==> src/rtl/result_streamer_if.sv <==
// Memory B read port and host-side valid/ready stream for result_streamer.
// The master modport is the streamer side.
interface result_streamer_if #(
  parameter int DATA_W = 16,
  parameter int ADDR_W = 8
) ();
  logic              enable_b_rd;
  logic [ADDR_W-1:0] dir_B_rd;
  logic [DATA_W-1:0] data_b;
  logic [DATA_W-1:0] m_data;
  logic              m_valid;
  logic              m_ready;
  logic              m_last;

  modport master (
    output enable_b_rd, dir_B_rd, m_data, m_valid, m_last,
    input  data_b, m_ready
  );

  modport slave (
    input  enable_b_rd, dir_B_rd, m_data, m_valid, m_last,
    output data_b, m_ready
  );
endinterface

==> src/rtl/result_streamer.sv <==
// Drains one frame from result memory B onto a valid/ready stream through a
// 2-entry prefetch buffer, hiding the 1-cycle read latency of memory B.
module result_streamer #(
  parameter int DATA_W    = 16,
  parameter int ADDR_W    = 8,
  parameter int FRAME_LEN = 192
) (
  input  logic                clk,
  input  logic                reset,
  input  logic                start,
  output logic                busy,
  output logic                frame_done,
  result_streamer_if.master   bus
);

  typedef enum logic [1:0] {IDLE, RUN, DONE} state_t;

  // One extra bit so FRAME_LEN == 2**ADDR_W still terminates.
  localparam logic [ADDR_W:0] LEN  = (ADDR_W+1)'(FRAME_LEN);
  localparam logic [ADDR_W:0] LAST = (ADDR_W+1)'(FRAME_LEN - 1);

  state_t            r_state;
  logic [ADDR_W:0]   r_rd_cnt;
  logic [ADDR_W:0]   r_out_cnt;
  logic              r_inflight;
  logic [1:0]        r_count;
  logic [DATA_W-1:0] r_buf [2];
  logic              r_busy;
  logic              r_frame_done;

  logic              w_valid;
  logic              w_pop;
  logic              w_issue;
  logic [2:0]        w_level;

  always_comb begin
    w_valid = (r_count != 2'd0);
    w_pop   = w_valid & bus.m_ready;
    // Occupancy after this edge, counting the read already in flight.
    w_level = 3'(r_count) + 3'(r_inflight) - 3'(w_pop);
    w_issue = (r_state == RUN) && (r_rd_cnt < LEN) && (w_level <= 3'd1);
  end

  always_ff @(posedge clk) begin
    if (reset) begin
      r_state      <= IDLE;
      r_rd_cnt     <= '0;
      r_out_cnt    <= '0;
      r_inflight   <= 1'b0;
      r_count      <= '0;
      r_buf[0]     <= '0;
      r_buf[1]     <= '0;
      r_busy       <= 1'b0;
      r_frame_done <= 1'b0;
    end else begin
      r_inflight <= w_issue;
      if (w_issue) r_rd_cnt <= r_rd_cnt + 1'b1;
      if (w_pop)   r_out_cnt <= r_out_cnt + 1'b1;

      // Head always lives in r_buf[0]; pops shift the second entry forward.
      case ({r_inflight, w_pop})
        2'b10: begin
          r_buf[r_count[0]] <= bus.data_b;
          r_count           <= r_count + 2'd1;
        end
        2'b01: begin
          r_buf[0] <= r_buf[1];
          r_count  <= r_count - 2'd1;
        end
        2'b11: begin
          if (r_count == 2'd1) begin
            r_buf[0] <= bus.data_b;
          end else begin
            r_buf[0] <= r_buf[1];
            r_buf[1] <= bus.data_b;
          end
        end
        default: ;
      endcase

      case (r_state)
        IDLE: begin
          if (start) begin
            r_state   <= RUN;
            r_rd_cnt  <= '0;
            r_out_cnt <= '0;
            r_busy    <= 1'b1;
          end
        end
        RUN: begin
          if (w_pop && (r_out_cnt == LAST)) begin
            r_state      <= DONE;
            r_frame_done <= 1'b1;
          end
        end
        DONE: begin
          r_state      <= IDLE;
          r_frame_done <= 1'b0;
          r_busy       <= 1'b0;
        end
        default: r_state <= IDLE;
      endcase
    end
  end

  always_comb begin
    busy            = r_busy;
    frame_done      = r_frame_done;
    bus.enable_b_rd = w_issue;
    bus.dir_B_rd    = r_rd_cnt[ADDR_W-1:0];
    bus.m_valid     = w_valid;
    bus.m_data      = r_buf[0];
    bus.m_last      = w_valid && (r_out_cnt == LAST);
  end

endmodule

==> src/flat_wrapper.sv <==
// flat-port wrapper written by rule: the top's interface ports become plain ports
module result_streamer_flat 
#(
  parameter int DATA_W    = 16,
  parameter int ADDR_W    = 8,
  parameter int FRAME_LEN = 192
)
  (clk, reset, start, busy, frame_done, bus_enable_b_rd, bus_dir_B_rd, bus_m_data, bus_m_valid, bus_m_last, bus_data_b, bus_m_ready);
  result_streamer_if #(.DATA_W(DATA_W), .ADDR_W(ADDR_W)) bus_i ();
  input  logic clk;
  input  logic reset;
  input  logic start;
  output logic busy;
  output logic frame_done;
  output wire logic [$bits(bus_i.enable_b_rd)-1:0] bus_enable_b_rd;
  output wire logic [$bits(bus_i.dir_B_rd)-1:0] bus_dir_B_rd;
  output wire logic [$bits(bus_i.m_data)-1:0] bus_m_data;
  output wire logic [$bits(bus_i.m_valid)-1:0] bus_m_valid;
  output wire logic [$bits(bus_i.m_last)-1:0] bus_m_last;
  input wire logic [$bits(bus_i.data_b)-1:0] bus_data_b;
  input wire logic [$bits(bus_i.m_ready)-1:0] bus_m_ready;
  assign bus_enable_b_rd = bus_i.enable_b_rd;
  assign bus_dir_B_rd = bus_i.dir_B_rd;
  assign bus_m_data = bus_i.m_data;
  assign bus_m_valid = bus_i.m_valid;
  assign bus_m_last = bus_i.m_last;
  assign bus_i.data_b = bus_data_b;
  assign bus_i.m_ready = bus_m_ready;
  result_streamer #(.DATA_W(DATA_W), .ADDR_W(ADDR_W), .FRAME_LEN(FRAME_LEN)) u_core (.clk(clk), .reset(reset), .start(start), .busy(busy), .frame_done(frame_done), .bus(bus_i));
endmodule
==> config.mk <==
export PLATFORM = ihp-sg13g2
export DESIGN_NAME = result_streamer_flat
export DESIGN_NICKNAME = d
export VERILOG_FILES = /design/src/rtl/result_streamer_if.sv /design/src/rtl/result_streamer.sv /design/src/flat_wrapper.sv
export SDC_FILE = /design/constraint.sdc
export NUM_CORES = 1
export LEC_CHECK = 0
export ABC_AREA = 1
export BUFFER_PORTS_ARGS = -buffer_cell sg13g2_buf_2
export CAP_MARGIN = 20
export CORE_UTILIZATION = 45
export DETAILED_ROUTE_END_ITERATION = 12
export GPL_TIMING_DRIVEN = 0
export HOLD_SLACK_MARGIN = 0.08
export PLACE_DENSITY = 0.68
export SYNTH_ARGS = -nofsm -noshare
export SYNTH_HDL_FRONTEND = slang
export SYNTH_SLANG_ARGS = --single-unit
==> constraint.sdc <==
create_clock -name clk -period 1.61 [get_ports clk]
set_input_delay 0.2415 -clock clk [delete_from_list [all_inputs] [get_ports clk]]
set_output_delay 0.2415 -clock clk [all_outputs]
set_load 0.005 [all_outputs]
==> flow_metrics.py, run 1 <==
metrics = {
    "floorplanning": {
        "die_y_um": 138.3,
        "num_io_pins": 49,
        "die_w_um": 138.3,
        "start_util_pct": 47.61,
        "num_rows": 26,
        "dieArea_um2": 19140,
        "taps": 0,
        "core_um2": 10100,
    },
    "clock_network": {
        "clkTransAtPathRegs_ns": 0.03,
        "cts_max_path_buffers": 2,
        "clkSinkCount": 57,
        "cts_tree": "built",
        "cts-root-buf": "buf_4",
        "cts_buffers": 17,
        "h-tree-depth": 4,
        "insertion_delay_ns": 0.33,
    },
    "placed_design": {
        "hpwl_um": 6196,
        "dp_slack_ns": 0.2368,
        "port_buffers": 48,
        "dp.cells": 414,
        "place_congestion": 0.4834,
    },
    "sta": {
        "drv_fanout": 1,
        "slew_headroom_pct": 91.24,
        "post-route-min-period_ns": 1.382,
        "skew_ns": 0.002864,
        "finalSetupViolations": 0,
        "finalCritPeriodShare_pct": 85.84,
        "tns_ns": 0,
        "tightest_slew_ns": 0.2196,
        "max_freq_ghz": 0.7236,
        "maxSlewViolCount": 0,
        "layout_setup_ws_ns": 0.2280,
        "hold_viol": 0,
        "rsz0062_at_grt": "false",
    },
    "critical_path": {
        "reg2reg_setup_slack_ns": 0.23,
        "crit_start": "u_core.r_count[0]",
        "worstSetupPathType": "reg2reg",
        "start_kind": "flip-flop",
        "path_cells": "nor2_2 -> inv_2 -> nand2_2 -> nor2_1 -> inv_1 -> o21ai_1 -> buf_2 -> buf_4 -> buf_1 -> a22oi_1 -> nand2_1",
        "worst-path-buf-inv": 5,
        "arrival_ns": 1.59,
        "crit_path_end": "u_core.r_buf[0][13]",
        "r2r-end": "u_core.r_buf[0][13]",
        "cp_slowest_stage_delay_ns": 0.23,
        "endpoint_kind": "flip-flop",
        "reg2reg_depth": 11,
        "path_max_fanout": 8,
        "worstPathRequired_ns": 1.82,
        "cp.depth": 11,
        "crit_family": "buffers and inverters",
        "cp_slowest_cell": "dfrbpq_1",
        "r2r-start": "u_core.r_count[0]",
    },
    "global_routing": {
        "grtUsageTotal_pct": 6.192,
        "grt_overflow": 0,
        "antenna_found_initial": 0,
        "first_global_vias": 2305,
        "grt_pass1_wl_um": 13170,
        "grt_max_degree": 17,
    },
    "route": {
        "wl_metal2_um": 4308,
        "first_pass_iters": 4,
        "wire_per_inst_um": 17.87,
        "drt_iter0_drc": 106,
        "dr_total_vias": 2157,
        "wl_metal3_um": 3601,
        "drc": 0,
        "wl_metal4_um": 132,
        "ant_nets": 0,
        "viasPerCell": 4.793,
        "wl_um": 8042,
    },
    "synth": {
        "netlist_area_um2": 4806,
        "synth_cell_type_count": 26,
        "synth_seq_cells": 57,
        "synth_top_area_share_pct": 58.10,
        "yosysWarnings": 1,
        "netlist_instances": 303,
        "synth_seq_area_share_pct": 58.10,
        "syn_avg_cell_area_um2": 15.86,
        "synth_top_area_cell": "dfrbpq_1",
        "ys_top_cells_by_area": "dfrbpq_1 58%, nand2_1 10%, inv_1 4.2%, nor3_1 4.2%, nor2_1 3.8%",
    },
    "layout": {
        "final_common_cell": "nand2_1",
        "final_nets": 465,
        "fin_cells": 450,
        "syn2layout_area_growth_pct": 31.60,
        "drive_above_1_share_pct": 21.11,
        "n_antenna_cell": 0,
        "final_cell_mix": "67 x nand2_1, 57 x dfrbpq_1, 57 x tiehi",
        "final_util_pct": 62.65,
    },
    "power": {
        "ir_worst_vdd_v": 0.007567,
        "seqPwrFrac_pct": 59.7,
        "switching_share_pct": 15.80,
        "p_total_w": 0.003338,
        "intPower_w": 0.002810,
        "pwr-share-comb_pct": 5.2,
        "clockPowerShare_pct": 35.1,
        "p_per_area_nw_per_um2": 527.7,
        "switchingPower_w": 0.0005272,
        "leakagePower_nw": 268.2,
    },
    "hold_path": {
        "worstHoldStart": "bus_data_b[12]",
        "min_path_cells": 3,
        "hold_class": "in2reg",
    },
    "run": {
        "cap_violations": 0,
    },
    "run_status": {
        "violations": "max-fanout violations",
        "status": "finished with violations",
    },
}
[timing repair]
| action | CTS | global route |
|---|---|---|
| resized for setup | 0 | 0 |
| setup buffers | 0 | 0 |
| endpoints found under the hold margin | 8 | 5 |
| hold buffers | 7 | 5 |
[area by class of cell]
| type | count | area [µm²] |
|---|---|---|
| plain buffers | 17 | 148.8 |
| clock buffers | 17 | 391.9 |
| clock inverters | 7 | 38.10 |
| fillers | 533 | 3770 |
| inverters | 42 | 241.3 |
| multi-input cells | 186 | 1617 |
| flip-flops and latches | 57 | 2792 |
| tie cells | 57 | 413.7 |
| repair buffers | 67 | 682.2 |
[state kept, by name, summed over array words and instances (netlist names)]
signal             count
u_core.r_count         2
u_core.r_buf          32
u_core.r_rd_cnt        9
u_core.r_state         2
u_core.r_out_cnt       9
u_core.frame_done      1
u_core.r_inflight      1
u_core.busy            1
[cell families (layout without fill, tap and decap cells)]
| family | after synthesis | in the layout | share of synthesized area, % |
|---|---|---|---|
| compound gates | 40 | 40 | 8.142 |
| xor+xnor | 2 | 2 | 0.6041 |
| buf+inv | 59 | 150 | 8.117 |
| flops | 57 | 57 | 58.10 |
| other cells | 1 | 57 | 0.1510 |
| simple gates | 144 | 144 | 24.88 |
[worst min-delay path by stage]
stage	slack, ns	endpoint
after floorplan	0.27	u_core.r_rd_cnt[8]
after global placement	0.27	u_core.busy
after detailed placement	0.27	u_core.busy
after CTS	0.08	u_core.r_buf[1][7]
after global routing	0.08	u_core.r_buf[1][9]
final	0.1	u_core.r_buf[1][12]
[cell usage after synthesis]
| library cell | instances |
|---|---|
| a21oi_1 | 4 |
| a22oi_1 | 16 |
| and2_1 | 3 |
| buf_1 | 9 |
| buf_2 | 6 |
| buf_4 | 2 |
| dfrbpq_1 | 57 |
| inv_1 | 37 |
| inv_2 | 4 |
| inv_4 | 1 |
| nand2_1 | 67 |
| nand2_2 | 4 |
| nand2b_1 | 2 |
| nand3_1 | 2 |
| nand3b_1 | 1 |
| nand4_1 | 3 |
| nor2_1 | 25 |
| nor2_2 | 9 |
| nor2b_1 | 1 |
| nor2b_2 | 2 |
| nor3_1 | 22 |
| nor3_2 | 2 |
| nor4_1 | 1 |
| o21ai_1 | 20 |
| tiehi | 1 |
| xnor2_1 | 2 |
[metal layers]
layer	vias up	GRT usage [%]	part of all wire [%]
Metal1	1236	-	-
Metal2	886	15.40	54
Metal3	35	10.02	45
Metal4	0	0	1.6
Metal5	-	0	0
[stage by stage]
stage | cell area (µm²) | hold WS, ns
after floorplan | 5213 | 0.2673
after global placement | 5648 | 0.2725
after detailed placement | 5699 | 0.2742
after CTS | 6243 | 0.08017
final | 6325 | 0.09777
after global routing | 6325 | 0.08164
[worst min-delay path: stages]
cell     delay, ns
buf_2         0.06
nand2_1       0.04
o21ai_1       0.05
[power groups by stage]
stage | Sequential [W] | Combinational [W] | Clock (W)
after floorplan | 0.00201 | 0.0000879 | 0
after global placement | 0.00201 | 0.000150 | 0
after detailed placement | 0.00201 | 0.000155 | 0
after CTS | 0.00199 | 0.000167 | 0.00120
after global routing | 0.00199 | 0.000198 | 0.00128
final | 0.00199 | 0.000174 | 0.00117
No activity file was read; power rests on OpenSTA's default activity.
==> run 2, diff against run 1 <==
- REMOVE_ABC_BUFFERS: not set -> 1
==> flow_metrics.py, run 2 (synthesis gave the netlist of run 1 again) <==
metrics = {
    "floorplanning": {
        "core_um2": 10100,
        "dieArea_um2": 19140,
        "die_y_um": 138.3,
        "taps": 0,
        "num_rows": 26,
        "die_w_um": 138.3,
        "num_io_pins": 49,
        "start_util_pct": 47.61,
    },
    "critical_path": {
        "crit_family": "buffers and inverters",
        "path_cells": "nor2_2 -> inv_2 -> nand2_2 -> nor2_1 -> inv_1 -> o21ai_1 -> buf_1 -> buf_2 -> nand2_1 -> o21ai_1",
        "worstSetupPathType": "reg2reg",
        "worst-path-buf-inv": 4,
        "cp_slowest_stage_delay_ns": 0.24,
        "path_max_fanout": 8,
        "r2r-start": "u_core.r_count[0]",
        "crit_top_cell": "o21ai_1",
        "worstPathRequired_ns": 1.80,
        "cp_slowest_cell": "dfrbpq_1",
        "arrival_ns": 1.61,
        "r2r-end": "u_core.r_buf[1][13]",
        "reg2reg_depth": 10,
        "start_kind": "flip-flop",
        "reg2reg_setup_slack_ns": 0.19,
        "endpoint_kind": "flip-flop",
    },
    "route": {
        "drt_iter0_drc": 132,
        "wl_metal2_um": 4299,
        "dr_total_vias": 2223,
        "viasPerCell": 5.064,
        "wl_metal3_um": 3911,
        "ant_nets": 0,
        "wl_um": 8301,
        "drc": 0,
        "wire_per_inst_um": 18.91,
        "wl_metal4_um": 90,
        "first_pass_iters": 4,
    },
    "run": {
        "cap_violations": 0,
    },
    "power": {
        "p_per_area_nw_per_um2": 538.2,
        "switching_share_pct": 16.21,
        "intPower_w": 0.002806,
        "ir_worst_vdd_v": 0.009814,
        "leakagePower_nw": 270.9,
        "pwr-share-comb_pct": 5.1,
        "clockPowerShare_pct": 35.4,
        "switchingPower_w": 0.0005431,
        "seqPwrFrac_pct": 59.4,
    },
    "global_routing": {
        "grt_max_degree": 17,
        "first_global_vias": 2310,
        "grtUsageTotal_pct": 6.338,
        "grt_pass1_wl_um": 13490,
        "grt_overflow": 0,
        "antenna_found_initial": 0,
    },
    "layout": {
        "largest_reg_flops": 32,
        "top_regs": "u_core.r_buf (32), u_core.r_out_cnt (9), u_core.r_rd_cnt (9)",
        "final_util_pct": 61.65,
        "fillers": 551,
        "registers.top_by_ff_count": "u_core.r_buf",
        "final_common_cell": "nand2_1",
        "syn2layout_area_growth_pct": 29.48,
        "n_antenna_cell": 0,
        "final_nets": 454,
        "fin_cells": 439,
        "final_cell_mix": "67 x nand2_1, 57 x dfrbpq_1, 57 x tiehi",
        "drive_above_1_share_pct": 20.27,
    },
    "clock_network": {
        "cts_max_path_buffers": 2,
        "cts_tree": "built",
        "clkTransAtPathRegs_ns": 0.03,
        "cts-root-buf": "buf_4",
        "post-cts-setup-buffers": 0,
        "h-tree-depth": 4,
        "insertion_delay_ns": 0.33,
        "clkSinkCount": 57,
        "cts_buffers": 17,
    },
    "placed_design": {
        "place_congestion": 0.4944,
        "dp.cells": 403,
        "hpwl_um": 6212,
        "port_buffers": 48,
    },
    "sta": {
        "slew_headroom_pct": 91.29,
        "finalCritPeriodShare_pct": 88.42,
        "hold_viol": 0,
        "maxSlewViolCount": 0,
        "drv_fanout": 1,
        "rsz0062_at_grt": "false",
        "post-route-min-period_ns": 1.424,
        "max_freq_ghz": 0.7024,
        "finalSetupViolations": 0,
        "skew_ns": 0.003669,
        "tightest_slew_ns": 0.2183,
    },
    "run_status": {
        "status": "finished with violations",
        "violations": "max-fanout violations",
    },
    "hold_path": {
        "hold_path_end": "u_core.r_buf[1][14]",
        "worstHoldStart": "bus_data_b[14]",
        "min_path_cells": 3,
        "hold_class": "in2reg",
    },
}
==> run 2: changes by cell type in the layout (fill, tap and decap cells not counted), sizes merged <==
| cell | change |
|---|---|
| buf | -11 |
==> run 2: worst max-delay path by stage <==
stage / startpoint / to / depth (start not counted)
floorplan: u_core.r_count[0] / u_core.r_buf[0][0] / 8
global placement: bus_m_ready / u_core.r_buf[1][3] / 7
detailed placement: u_core.r_count[0] / u_core.r_buf[1][13] / 10
CTS: u_core.r_count[0] / u_core.r_buf[1][13] / 10
global route: u_core.r_count[0] / u_core.r_buf[1][13] / 10
finish: u_core.r_count[0] / u_core.r_buf[1][13] / 10
==> run 2: area by class of cell <==
class	instances	area (µm²)	area share, %
flip-flops and latches	57	2792	44.87
inverters	42	241.3	3.878
repair buffers	73	729.4	11.72
clock inverters	7	38.10	0.6122
tie cells	57	413.7	6.647
clock buffers	17	391.9	6.297
multi-input cells	186	1617	25.98
==> run 2: worst register-to-register path: cells and delay by family (launching register included) <==
kind,cells,stage delay (ns)
buf+inv,4,0.51
simple gates,4,0.31
compound gates,2,0.21
flops,1,0.24
==> run 2: per-stage QoR <==
stage / worst slack [ns] / power (W) / hold WS, ns / cell area (µm²) / TNS (ns)
after CTS: 0.08801 / 0.003360 / 0.08024 / 6138 / 0
final: 0.1864 / 0.003350 / 0.09616 / 6223 / 0
after detailed placement: 0.1046 / 0.002161 / 0.2775 / 5594 / 0
after global placement: -0.02892 / 0.002150 / 0.2725 / 5499 / -0.3800
after floorplan: 0.4037 / 0.002087 / 0.2673 / 5064 / 0
after global routing: 0.02847 / 0.003469 / 0.08085 / 6223 / 0
==> run 2: metal layers <==
metal   track usage (%)  share of wire, %
Metal5                0                 0
Metal3            10.78                47
Metal4                0               1.1
Metal2            15.06                52
==> run 2: what timing repair did <==
item | in CTS | in global routing
hold endpoints to repair | 8 | 5
endpoints found under the setup margin | 0 | 15
hold buffers | 7 | 5
resized for setup | 0 | 2
==> run 2: power groups by stage <==
stage	Sequential (W)	Clock (W)	Combinational, W
after detailed placement	0.00201	0	0.000151
after global placement	0.00201	0	0.000141
after global routing	0.00199	0.00128	0.000194
after floorplan	0.00201	0	0.0000797
after CTS	0.00199	0.00121	0.000163
final	0.00199	0.00119	0.000171
==> run 3, diff against run 2 <==
- BUFFER_PORTS_ARGS: -buffer_cell sg13g2_buf_2 -> not set
- DONT_BUFFER_PORTS: not set -> 1
- MAX_ROUTING_LAYER: not set -> Metal4
- PLACE_DENSITY: 0.68 -> not set
==> flow_metrics.py, run 3 (synthesis gave the netlist of run 1 again) <==
metrics = {
    "route": {
        "drt_iter0_drc": 75,
        "ant_nets": 0,
        "first_pass_iters": 4,
        "wl_um": 8054,
        "viasPerCell": 5.139,
        "dr_total_vias": 2040,
        "wire_per_inst_um": 20.29,
        "drc": 0,
    },
    "hold_path": {
        "min_path_cells": 3,
        "hold_path_end": "u_core.busy",
        "hold_class": "in2reg",
        "worstHoldStart": "reset",
    },
    "sta": {
        "skew_ns": 0.004091,
        "slew_headroom_pct": 89.87,
        "rsz0062_at_grt": "false",
        "finalCritPeriodShare_pct": 78.63,
        "post-route-min-period_ns": 1.266,
        "finalSetupViolations": 0,
        "maxSlewViolCount": 0,
        "hold_viol": 0,
        "drv_fanout": 1,
        "tightest_slew_ns": 0.2540,
        "max_freq_ghz": 0.7899,
    },
    "floorplanning": {
        "die_w_um": 138.3,
        "dieArea_um2": 19140,
        "die_y_um": 138.3,
        "core_um2": 10100,
        "num_io_pins": 49,
        "num_rows": 26,
        "start_util_pct": 47.61,
        "taps": 0,
    },
    "critical_path": {
        "arrival_ns": 1.02,
        "reg2reg_setup_slack_ns": 0.38,
        "path_max_fanout": 5,
        "r2r-start": "u_core.r_count[0]",
        "worstPathRequired_ns": 1.37,
        "r2r-end": "u_core.r_buf[1][11]",
        "reg2reg_depth": 9,
        "start_kind": "flip-flop",
        "endpoint_kind": "output port",
        "worstSetupPathType": "reg2out",
    },
    "placed_design": {
        "hpwl_um": 5937,
        "dp.cells": 354,
        "place_congestion": 0.5892,
        "port_buffers": 0,
    },
    "global_routing": {
        "grt_pass1_wl_um": 12820,
        "grtUsageTotal_pct": 8.603,
        "antenna_found_initial": 0,
        "grt_overflow": 0,
        "grt_max_degree": 17,
        "first_global_vias": 2145,
    },
    "layout": {
        "final_common_cell": "nand2_1",
        "fillers": 550,
        "top_regs": "u_core.r_buf (32), u_core.r_out_cnt (9), u_core.r_rd_cnt (9)",
        "syn2layout_area_growth_pct": 22.57,
        "multi_input_area_um2": 1617,
        "largest_reg_flops": 32,
        "fin_cells": 397,
        "final_nets": 412,
        "registers.top_by_ff_count": "u_core.r_buf",
        "seq_area_um2": 2792,
        "drive_above_1_share_pct": 9.824,
        "n_antenna_cell": 0,
        "final_util_pct": 58.36,
        "final_cell_mix": "67 x nand2_1, 57 x dfrbpq_1, 57 x tiehi",
    },
    "clock_network": {
        "insertion_delay_ns": 0.33,
        "cts_tree": "built",
        "cts_max_path_buffers": 2,
        "h-tree-depth": 4,
        "clkTransAtPathRegs_ns": 0.03,
        "cts_buffers": 17,
        "clkSinkCount": 57,
        "cts_resized": 0,
        "cts-root-buf": "buf_4",
    },
    "power": {
        "pwr-share-comb_pct": 4.3,
        "p_total_w": 0.003312,
        "seqPwrFrac_pct": 60.3,
        "switching_share_pct": 15.73,
        "switchingPower_w": 0.0005210,
        "intPower_w": 0.002791,
        "ir_worst_vdd_v": 0.006110,
        "p_per_area_nw_per_um2": 562.2,
        "leakagePower_nw": 290.6,
        "clockPowerShare_pct": 35.4,
    },
    "run_status": {
        "violations": "max-fanout violations",
        "status": "finished with violations",
    },
    "run": {
        "cap_violations": 0,
    },
}
-- run 3: routing by layer --
metal   GRT usage [%]  vias up  wire length, µm
Metal5              -        -                0
Metal1              -     1129                -
Metal3          9.635       24             3393
Metal4        0.04850        0               81
Metal2          15.79      887             4579
-- run 3: power groups by stage --
stage	Combinational, W	Clock, W	Sequential (W)
after floorplan	0.0000797	0	0.00201
after global placement	0.000101	0	0.00201
after detailed placement	0.000109	0	0.00202
after CTS	0.000143	0.00120	0.00200
after global routing	0.000165	0.00126	0.00200
final	0.000144	0.00117	0.00200
-- run 3: worst max-delay path, stage by stage (launching register included) --
cell and delay [ns]:
dfrbpq_1 0.24, nor2_2 0.08, nor3_1 0.09, nand2_1 0.07, nor4_1 0.21
-- run 3: what timing repair did --
| item | in CTS | in global routing |
|---|---|---|
| hold endpoints to repair | 38 | 0 |
| hold buffers | 19 | 0 |
| setup buffers | 0 | 0 |
-- run 3: final cells by class --
| class | instances | share of cell area (%) |
|---|---|---|
| Inverter | 42 | 4.096 |
| Clock inverter | 7 | 0.6468 |
| Tie cell | 57 | 7.022 |
| Multi-Input combinational cell | 186 | 27.44 |
| Clock buffer | 17 | 6.652 |
| Timing Repair Buffer | 31 | 6.745 |
| Sequential cell | 57 | 47.40 |
-- run 3: worst max path at each step --
stage                      start                  end  slack (ns)  depth (start not counted)
2_1_floorplan  u_core.r_count[0]   u_core.r_buf[0][0]        0.40                          8
3_3_place_gp   u_core.r_count[0]   u_core.r_buf[0][8]       -0.08                          8
3_5_place_dp   u_core.r_count[0]  u_core.r_buf[1][14]        0.36                          9
4_1_cts        u_core.r_count[0]           bus_m_last        0.29                          4
5_1_grt        u_core.r_count[0]   u_core.r_buf[1][1]        0.23                          9
6_report       u_core.r_count[0]           bus_m_last        0.34                          4
-- run 3: stage by stage --
step	hold slack, ns	area, µm²	TNS [ns]	setup WS (ns)
after CTS	0.08355	5891	0	0.2948
after global routing	0.08087	5891	0	0.2257
after detailed placement	0.2832	5151	0	0.3574
after floorplan	0.2673	5064	0	0.4037
final	0.08787	5891	0	0.3441
after global placement	0.2773	5064	-1.193	-0.07747
